`config.mk`:
```
export PLATFORM = asap7
export DESIGN_NAME = load_response_aligner_flat
export DESIGN_NICKNAME = d
export VERILOG_FILES = /design/src/rtl/load_response_aligner_if.sv /design/src/rtl/load_response_aligner.sv /design/src/flat_wrapper.sv
export SDC_FILE = /design/constraint.sdc
export NUM_CORES = 1
export LEC_CHECK = 0
export BUFFER_PORTS_ARGS = -buffer_cell BUFx3_ASAP7_75t_R
export CAP_MARGIN = 30
export CORE_ASPECT_RATIO = 0.7
export CORE_UTILIZATION = 58
export CORNER = TC
export CTS_CLUSTER_SIZE = 16
export DETAILED_ROUTE_END_ITERATION = 7
export PLACE_DENSITY = 0.82
export REMOVE_ABC_BUFFERS = 1
export SKIP_CTS_REPAIR_TIMING = 1
export SLEW_MARGIN = 10
export SYNTH_ARGS = -nofsm -noshare
export SYNTH_HDL_FRONTEND = slang
export SYNTH_SLANG_ARGS = --single-unit
```
`constraint.sdc`:
```
# times in ps, capacitances in fF
create_clock -name clk -period 313 [get_ports clk]
set_input_delay 62.6 -clock clk [delete_from_list [all_inputs] [get_ports clk]]
set_output_delay 62.6 -clock clk [all_outputs]
set_load 0.5 [all_outputs]
```
`src/rtl/load_response_aligner_if.sv`:
```
// ----------------------------------------------------------------------------
// load_response_aligner_if
// Bundles the signals between the load-response aligner and its neighbours:
// the load-attribute FIFO head, the memory read-response stream and the
// writeback output.
//
//   attr_valid      head of the attribute FIFO is valid
//   attr_fn3        load type of the head entry (LB/LH/LW/LBU/LHU)
//   attr_byte_addr  low two address bits of the head entry
//   attr_id         writeback ID of the head entry
//   attr_pop        one-cycle pulse that consumes the head entry
//   rd_valid        memory read response present (cannot be stalled)
//   rd_data         raw aligned word from memory
//   resp_full       response buffer is full
//   wb_valid        writeback result valid
//   wb_ack          writeback consumer accepts the result
//   wb_data         extracted and extended load result
//   wb_id           writeback ID of the result
//
// The master modport is the environment side; the slave modport is the
// aligner.
// ----------------------------------------------------------------------------
interface load_response_aligner_if #(
    parameter int ID_WIDTH = 3
);
    logic                attr_valid;
    logic [2:0]          attr_fn3;
    logic [1:0]          attr_byte_addr;
    logic [ID_WIDTH-1:0] attr_id;
    logic                attr_pop;
    logic                rd_valid;
    logic [31:0]         rd_data;
    logic                resp_full;
    logic                wb_valid;
    logic                wb_ack;
    logic [31:0]         wb_data;
    logic [ID_WIDTH-1:0] wb_id;

    modport master (
        output attr_valid, attr_fn3, attr_byte_addr, attr_id,
        output rd_valid, rd_data, wb_ack,
        input  attr_pop, resp_full, wb_valid, wb_data, wb_id
    );

    modport slave (
        input  attr_valid, attr_fn3, attr_byte_addr, attr_id,
        input  rd_valid, rd_data, wb_ack,
        output attr_pop, resp_full, wb_valid, wb_data, wb_id
    );
endinterface

```
`src/rtl/load_response_aligner.sv`:
```
// ----------------------------------------------------------------------------
// load_response_aligner
// Pairs memory read responses with the load attributes that requested them
// and produces sign/zero-extended writeback results.
//
// Responses are pushed into a small in-order buffer (no bypass). When the
// buffer holds a word, the attribute FIFO head is valid and the output
// register is free (empty or being acknowledged), the head word and head
// attribute are consumed together and the extracted result is registered.
//
// Ports:
//   clk  - single clock, rising edge
//   rst  - asynchronous, active-low reset
//   bus  - load_response_aligner_if.slave (attribute head, read response,
//          writeback handshake)
//
// Parameters:
//   ID_WIDTH   - writeback ID width
//   RESP_DEPTH - response buffer entries, 2 or 4
// ----------------------------------------------------------------------------
module load_response_aligner #(
    parameter int ID_WIDTH   = 3,
    parameter int RESP_DEPTH = 2
) (
    input  logic                    clk,
    input  logic                    rst,
    load_response_aligner_if.slave  bus
);

    localparam int PTR_W = $clog2(RESP_DEPTH);
    localparam int CNT_W = PTR_W + 1;
    localparam logic [CNT_W-1:0] FULL_COUNT = CNT_W'(RESP_DEPTH);

    typedef enum logic [2:0] {
        FN3_LB  = 3'b000,
        FN3_LH  = 3'b001,
        FN3_LW  = 3'b010,
        FN3_LBU = 3'b100,
        FN3_LHU = 3'b101
    } load_fn3_e;

    generate
        if ((RESP_DEPTH != 2) && (RESP_DEPTH != 4)) begin : g_bad_depth
            $error("load_response_aligner: RESP_DEPTH must be 2 or 4");
        end
    endgenerate

    // ------------------------------------------------------------------
    // Response buffer state
    // ------------------------------------------------------------------
    logic [31:0]         r_buf [RESP_DEPTH];
    logic [PTR_W-1:0]    r_wr_ptr;
    logic [PTR_W-1:0]    r_rd_ptr;
    logic [CNT_W-1:0]    r_count;

    // Writeback output register
    logic                r_wb_valid;
    logic [31:0]         r_wb_data;
    logic [ID_WIDTH-1:0] r_wb_id;

    logic                w_empty;
    logic                w_full;
    logic                w_out_free;
    logic                w_fire;
    logic                w_push;
    logic [31:0]         w_head;
    logic [7:0]          w_byte;
    logic [15:0]         w_half;
    logic [31:0]         w_load_result;

    assign w_empty    = (r_count == '0);
    assign w_full     = (r_count == FULL_COUNT);
    assign w_out_free = ~r_wb_valid | bus.wb_ack;
    assign w_fire     = ~w_empty & bus.attr_valid & w_out_free;

    // A push into a full buffer is only accepted when the head leaves in
    // the same cycle; otherwise it is dropped so stored words stay intact.
    assign w_push     = bus.rd_valid & (~w_full | w_fire);

    assign w_head     = r_buf[r_rd_ptr];

    // ------------------------------------------------------------------
    // Extraction: byte lane picked by the full byte address, half lane by
    // bit 1 only (misaligned halfwords are not corrected).
    // ------------------------------------------------------------------
    assign w_byte = w_head[{bus.attr_byte_addr, 3'b000} +: 8];
    assign w_half = w_head[{bus.attr_byte_addr[1], 4'b0000} +: 16];

    // NOTE: the default assignment before the case keeps this purely
    // combinational; a missing path here would infer a latch.
    always_comb begin
        w_load_result = w_head;
        case (bus.attr_fn3)
            FN3_LB:  w_load_result = {{24{w_byte[7]}}, w_byte};
            FN3_LBU: w_load_result = {24'h000000, w_byte};
            FN3_LH:  w_load_result = {{16{w_half[15]}}, w_half};
            FN3_LHU: w_load_result = {16'h0000, w_half};
            FN3_LW:  w_load_result = w_head;
            default: w_load_result = w_head;
        endcase
    end

    // ------------------------------------------------------------------
    // Buffer storage
    // NOTE: the data array carries no reset; emptiness is tracked by the
    // count, so stale words are never observed and the array can map to
    // plain flops or RAM without a reset network.
    // ------------------------------------------------------------------
    always_ff @(posedge clk) begin
        if (w_push) begin
            r_buf[r_wr_ptr] <= bus.rd_data;
        end
    end

    // Pointers wrap naturally because RESP_DEPTH is a power of two.
    always_ff @(posedge clk or negedge rst) begin
        if (!rst) begin
            r_wr_ptr <= '0;
            r_rd_ptr <= '0;
            r_count  <= '0;
        end else begin
            if (w_push) begin
                r_wr_ptr <= r_wr_ptr + PTR_W'(1);
            end
            if (w_fire) begin
                r_rd_ptr <= r_rd_ptr + PTR_W'(1);
            end
            case ({w_push, w_fire})
                2'b10:   r_count <= r_count + CNT_W'(1);
                2'b01:   r_count <= r_count - CNT_W'(1);
                default: r_count <= r_count;
            endcase
        end
    end

    // ------------------------------------------------------------------
    // Writeback register: loads on fire, clears on acknowledge, holds
    // otherwise so data/ID stay stable while the consumer stalls.
    // ------------------------------------------------------------------
    always_ff @(posedge clk or negedge rst) begin
        if (!rst) begin
            r_wb_valid <= 1'b0;
            r_wb_data  <= '0;
            r_wb_id    <= '0;
        end else if (w_fire) begin
            r_wb_valid <= 1'b1;
            r_wb_data  <= w_load_result;
            r_wb_id    <= bus.attr_id;
        end else if (bus.wb_ack) begin
            r_wb_valid <= 1'b0;
        end
    end

    assign bus.attr_pop  = w_fire;
    assign bus.resp_full = w_full;
    assign bus.wb_valid  = r_wb_valid;
    assign bus.wb_data   = r_wb_data;
    assign bus.wb_id     = r_wb_id;

    // ------------------------------------------------------------------
    // Protocol checks
    // ------------------------------------------------------------------
    a_no_overflow: assert property (
        @(posedge clk) disable iff (!rst)
        !(bus.rd_valid && w_full && !w_fire)
    );

    a_no_attr_underflow: assert property (
        @(posedge clk) disable iff (!rst)
        bus.attr_pop |-> bus.attr_valid
    );

endmodule

```
`src/flat_wrapper.sv`:
```
// flat-port wrapper written by rule: the top's interface ports become plain ports
module load_response_aligner_flat 
#(
    parameter int ID_WIDTH   = 3,
    parameter int RESP_DEPTH = 2
)
  (clk, rst, bus_attr_valid, bus_attr_fn3, bus_attr_byte_addr, bus_attr_id, bus_rd_valid, bus_rd_data, bus_wb_ack, bus_attr_pop, bus_resp_full, bus_wb_valid, bus_wb_data, bus_wb_id);
  load_response_aligner_if #(.ID_WIDTH(ID_WIDTH)) bus_i ();
  input  logic clk;
  input  logic rst;
  input wire logic [$bits(bus_i.attr_valid)-1:0] bus_attr_valid;
  input wire logic [$bits(bus_i.attr_fn3)-1:0] bus_attr_fn3;
  input wire logic [$bits(bus_i.attr_byte_addr)-1:0] bus_attr_byte_addr;
  input wire logic [$bits(bus_i.attr_id)-1:0] bus_attr_id;
  input wire logic [$bits(bus_i.rd_valid)-1:0] bus_rd_valid;
  input wire logic [$bits(bus_i.rd_data)-1:0] bus_rd_data;
  input wire logic [$bits(bus_i.wb_ack)-1:0] bus_wb_ack;
  output wire logic [$bits(bus_i.attr_pop)-1:0] bus_attr_pop;
  output wire logic [$bits(bus_i.resp_full)-1:0] bus_resp_full;
  output wire logic [$bits(bus_i.wb_valid)-1:0] bus_wb_valid;
  output wire logic [$bits(bus_i.wb_data)-1:0] bus_wb_data;
  output wire logic [$bits(bus_i.wb_id)-1:0] bus_wb_id;
  assign bus_i.attr_valid = bus_attr_valid;
  assign bus_i.attr_fn3 = bus_attr_fn3;
  assign bus_i.attr_byte_addr = bus_attr_byte_addr;
  assign bus_i.attr_id = bus_attr_id;
  assign bus_i.rd_valid = bus_rd_valid;
  assign bus_i.rd_data = bus_rd_data;
  assign bus_i.wb_ack = bus_wb_ack;
  assign bus_attr_pop = bus_i.attr_pop;
  assign bus_resp_full = bus_i.resp_full;
  assign bus_wb_valid = bus_i.wb_valid;
  assign bus_wb_data = bus_i.wb_data;
  assign bus_wb_id = bus_i.wb_id;
  load_response_aligner #(.ID_WIDTH(ID_WIDTH), .RESP_DEPTH(RESP_DEPTH)) u_core (.clk(clk), .rst(rst), .bus(bus_i));
endmodule
```
==> flow_summary.yaml, run 1 <==
status:
  status: "completed"
route:
  firstDrtPassIters: 4
  viasPerCell: 7.17
  drt_iter0_drc: 169
  routed_wl_mm: 1.50
  ant_nets: 0
  num_vias: 5335
  wire_per_inst_um: 2.01
  drc: 0
global_routing:
  grt_pass1_wl_mm: 2.40
  grt_max_degree: 51
  grt.total_usage_pct: 10.3
  grt_overflow_total: 0
  grt_pass1_vias: 4998
final_layout:
  fin_util_pct: 69.6
  layout.cells.non_filler: 744
  final_nets: 716
  drive_above_1_share_pct: 33.0
  fillCellCount: 630
  antennaDiodeCount: 0
  syn2layout_area_growth_pct: 15.4
die:
  initial_core_util_pct: 60.3
  rows: 34
  die_w_um: 15.6
  io_pins: 83
  core_area_um2: 124
  dieArea_um2: 180
  die_h_um: 11.5
setup_path:
  critPathCaptureType: "output port"
  r2r-start: "u_core.r_rd_ptr"
  arrival_ps: 226
  reg2reg_slack_ps: 27
  r2r_cells: 4
  r2r-end: "u_core.bus.wb_data[17]"
  critPathLaunchType: "flop"
  path_class: "reg -> out"
  critPathMaxFanout: 4
  worstPathRequired_ps: 250
sta:
  finalWorstSetupSlack_ps: 24.4
  rsz0062_at_grt: "no"
  max_freq_ghz: 3.47
  slew_headroom_pct: 59.0
  fin_skew_ps: 5.46
  tightest_slew_ps: 131
  timing.final.max_slew_violations: 0
  finalHoldViolCount: 0
  setup_violations: 0
  finalCritPeriodShare_pct: 92.2
  fin_crit_ps: 289
power:
  p_sw_share_pct: 36.1
  combPwrFrac_pct: 47.1
  p_int_mw: 1.36
  p_sw_mw: 0.772
  p_per_area_nw_per_um2: 24700
  vdd_drop_max_mv: 6.58
  power_leakage_nw: 63.1
  clkPwrFrac_pct: 10.4
  share_seq_of_total_power_pct: 42.5
logic_synthesis:
  yosysWarnings: 1
  netlist_instances: 560
  synth_ff_type: "DFFHQNx1"
  syn_area_per_cell_um2: 0.134
  yosysMostFrequentCell: "NOR2x1"
  synth.distinct_cells: 28
  synth_top_area_share_pct: 24.9
  yosysSeqAreaShare_pct: 45.1
  synth_top_cell_by_area: "DFFHQNx1"
  async_reset_ff_share_pct: 38.5
  syn_area_um2: 75.0
  yosys-top-cells-area: "DFFHQNx1, DFFASRHQNx1, NOR2x1"
  ys_seq_elements: 104
  synth_common_cells: "NOR2x1, AO21x1, INVx1, DFFHQNx1, OA211x2"
worst_hold_path:
  worstHoldPathType: "in -> async"
placed_design:
  hpwl_mm: 1.06
  placed_cells: 725
  globalplace.congestion: 0.558
  dpl_worst_slack_ps: 25.3
  io_buffers: 82
clocking:
  clock-sinks: 104
  clock_tree.root_cell: "BUFx4"
  ctsHtreeMaxLevel: 3
  clock_latency_ps: 68
  cts_tree: "done"
  cts_max_path_buffers: 2
  path_clk_slew_ps: 33
  cts_buffers: 9
run:
  drv_cap: 0
-- critical path, cell delays in order (launching register included) --
cell and delay (ps):
DFFASRHQNx1 79, OAI21x1 23, AO21x2 25, INVx1 12, BUFx3 18
-- power by group through the flow --
stage | combinational, mW | sequential, mW | clock [mW]
2_1_floorplan | 0.750 | 0.927 | 0
3_3_place_gp | 0.984 | 0.922 | 0
3_5_place_dp | 1.00 | 0.924 | 0
4_1_cts | 1.00 | 0.906 | 0.223
5_1_grt | 1.06 | 0.920 | 0.234
6_report | 1.01 | 0.907 | 0.222
-- cells in the final DEF, fill, tap and decap left out, types with 23 or more instances in the layout --
master       count
NAND2x1         36
NOR2x1          82
AOI21x1         23
INVx1           71
DFFHQNx1        64
TIEHIx1         40
AO21x1          72
BUFx3           93
AND2x2          27
DFFASRHQNx1     40
OA211x2         42
-- cell families (layout without fill, tap and decap cells) --
family                 count (synthesis)  in the layout  synth area share (%)
XOR/XNOR                               4              4                 0.855
AO/OA/AOI/OAI                        189            189                  27.9
AND/OR/NAND/NOR                      151            151                  17.6
buffers and inverters                111            188                  8.51
other                                  1             40                0.0583
flip-flops                           104            104                  45.1
-- final cells by class --
type / count / area, µm² / share of cell area (%)
multi-input combinational: 344 / 34.8 / 40.2
sequential: 104 / 33.8 / 39.1
timing repair buffer: 100 / 9.08 / 10.5
inverter: 72 / 3.18 / 3.67
tap: 68 / 1.98 / 2.29
tie: 40 / 1.75 / 2.02
clock buffer: 10 / 1.12 / 1.30
clock inverter: 6 / 0.831 / 0.960
-- registers in the layout, indices dropped and copies added, names as in the netlist --
register	count
u_core.bus.wb_data	32
u_core.bus.wb_id	3
u_core.bus.wb_valid	1
u_core.r_buf	64
u_core.r_count	2
u_core.r_rd_ptr	1
u_core.r_wr_ptr	1
-- worst max-delay path by stage --
stage	startpoint	endpoint	slack (ps)	depth (start not counted)
4_1_cts	u_core.bus.wb_valid	bus_attr_pop	-4	4
3_3_place_gp	bus_attr_byte_addr[1]	u_core.bus.wb_data[31]	28	6
6_report	u_core.bus.wb_valid	bus_attr_pop	24	4
5_1_grt	u_core.bus.wb_valid	bus_attr_pop	13	4
2_1_floorplan	u_core.r_rd_ptr	u_core.bus.wb_data[31]	-182	5
3_5_place_dp	bus_attr_byte_addr[1]	u_core.bus.wb_data[31]	25	6
-- routing by layer --
metal / track usage, % / share of wire (%) / wire [µm]
M2: 24.9 / 37 / 556
M3: 19.2 / 44 / 663
M4: 4.06 / 16 / 235
M5: 2.42 / 2.9 / 43
M6: 0 / 0 / 0
M7: 0 / 0 / 0
-- through the flow --
step	hold WS, ps	instance area, µm²	TNS, ps	power, mW
after floorplan	41.4	73.5	-6105	1.68
after global placement	57.2	84.3	0	1.91
after detailed placement	57.3	84.3	0	1.92
after CTS	0.179	86.3	-3.86	2.13
after global routing	3.19	86.5	0	2.21
final	4.32	86.5	0	2.13
Note: power is estimated with default switching activity, not from simulation.
==> inputs of run 2 (changes only) <==
Settings changed: CORE_UTILIZATION 58 to 52, PLACE_DENSITY 0.82 to 0.78.
Clock period 313 ps to 240 ps, I/O delays scaled along.
==> flow_summary.yaml, run 2 (synthesis results as in run 1) <==
clocking:
  cts_tree: "done"
  ctsHtreeMaxLevel: 3
  clock-sinks: 104
  cts_buffers: 9
  path_clk_slew_ps: 29
  clock_latency_ps: 67
  clock_tree.root_cell: "BUFx4"
  cts_max_path_buffers: 2
placed_design:
  dpl_worst_slack_ps: -19.9
  hpwl_mm: 1.18
  globalplace.congestion: 0.569
  io_buffers: 82
die:
  dieArea_um2: 197
  rows: 36
  die_w_um: 16.4
  initial_core_util_pct: 53.9
  core_area_um2: 139
  io_pins: 83
  die_h_um: 12.0
global_routing:
  grt_pass1_wl_mm: 2.54
  grt.total_usage_pct: 9.97
  grt_pass1_vias: 5195
  grt_overflow_total: 0
  grt_max_degree: 41
route:
  ant_nets: 0
  wl_m4_um: 292
  routed.top_layer: "M5"
  num_vias: 5985
  viasPerCell: 7.13
  dr_wl_m3_um: 866
  wire_per_inst_um: 2.23
  routed_wl_mm: 1.87
  routedLengthm2_um: 672
  drt_iter0_drc: 173
  drc: 0
  firstDrtPassIters: 4
final_layout:
  multi_input_area_um2: 36.0
  register_area_um2: 33.8
  top_register: "u_core.r_buf"
  final_nets: 807
  syn2layout_area_growth_pct: 32.1
  final_cell_mix: "BUFx3, AO21x1, INVx1, NOR2x1, DFFHQNx1"
  layout_commonest_cell: "BUFx3"
  drive_above_1_share_pct: 43.3
  fillCellCount: 632
  antennaDiodeCount: 0
  largest_reg_flops: 64
worst_hold_path:
  worstHoldPathType: "in -> async"
sta:
  fin_skew_ps: 4.47
  max_freq_ghz: 3.68
  rsz0062_at_grt: "yes"
  timing.final.max_slew_violations: 0
  setup_violations: 98
  fin_crit_ps: 271
  finalWorstSetupSlack_ps: -31.4
  tightest_slew_ps: 136
  finalCritPeriodShare_pct: 113
  slew_headroom_pct: 57.3
  finalHoldViolCount: 0
  tns_ps: -1728
setup_path:
  critPathLaunchType: "flop"
  critPathMaxFanout: 9
  r2r_cells: 8
  critPathCapture: "u_core.r_buf[0][17]"
  reg2reg_slack_ps: -31
  path_class: "reg -> reg"
  crit_start: "u_core.bus.wb_valid"
  r2r-start: "u_core.bus.wb_valid"
  worstPathRequired_ps: 295
  arrival_ps: 326
  critPathCaptureType: "flop"
  r2r-end: "u_core.r_buf[0][17]"
power:
  p_per_area_nw_per_um2: 32300
  p_total_mw: 3.21
  vdd_drop_max_mv: 9.05
  power_leakage_nw: 81.7
status:
  violations: "setup timing"
  status: "finished, violations left"
run:
  drv_cap: 0
[run 2: changes by cell type in the layout (fill, tap and decap cells not counted), sizes merged]
cell,delta
AO221,+1
BUF,+95
CKINVDC,-1
INV,-4
[run 2: area by class of cell]
type / count / area share, %
timing repair buffer: 190 / 20.6
tap: 72 / 2.12
multi-input combinational: 345 / 36.3
tie: 40 / 1.76
sequential: 104 / 34.1
clock inverter: 1 / 0.103
inverter: 72 / 3.29
clock buffer: 15 / 1.65
[run 2: critical path, stage by stage (launching register included)]
cell and delay [ps]:
DFFASRHQNx1 68, BUFx3 25, OA21x2 24, OA31x2 32
AND2x4 32, BUFx3 25, BUFx16f 23, NOR2x1 10
AO21x1 16
[run 2: worst min path at each step]
stage,slack (ps),cells past startpoint,start,to
after floorplan,27,0,rst,u_core.bus.wb_data[0]
after detailed placement,58,1,u_core.bus.wb_data[14],u_core.bus.wb_data[14]
after global placement,57,1,u_core.bus.wb_data[15],u_core.bus.wb_data[15]
after CTS,-14,2,bus_wb_ack,u_core.bus.wb_valid
final,8,2,rst,u_core.r_count[1]
after global routing,9,2,rst,u_core.r_count[1]
[run 2: where the power goes]
part | internal [mW] | total, mW | switching, mW
clock network | 0.122 | 0.288 | 0.167
registers | 0.967 | 1.19 | 0.221
logic | 0.993 | 1.73 | 0.736
total | 2.08 | 3.21 | 1.12
[run 2: metal layers]
layer,global-route usage (%),vias up
M7,0,-
M6,0,0
M5,2.43,0
M4,3.76,49
M3,18.2,491
M2,24.7,3222
M1,-,2223
[run 2: per-stage QoR]
stage / instances / cell area, µm² / hold slack [ps] / util [%]
after floorplan: 560 / 73.5 / 26.8 / -
after global placement: 755 / 87.4 / 57.4 / 62.9
after detailed placement: 755 / 87.4 / 57.8 / 62.9
after CTS: 771 / 89.2 / -13.7 / 64.1
after global routing: 839 / 99.1 / 8.94 / 71.3
final: 839 / 99.1 / 8.26 / 71.3
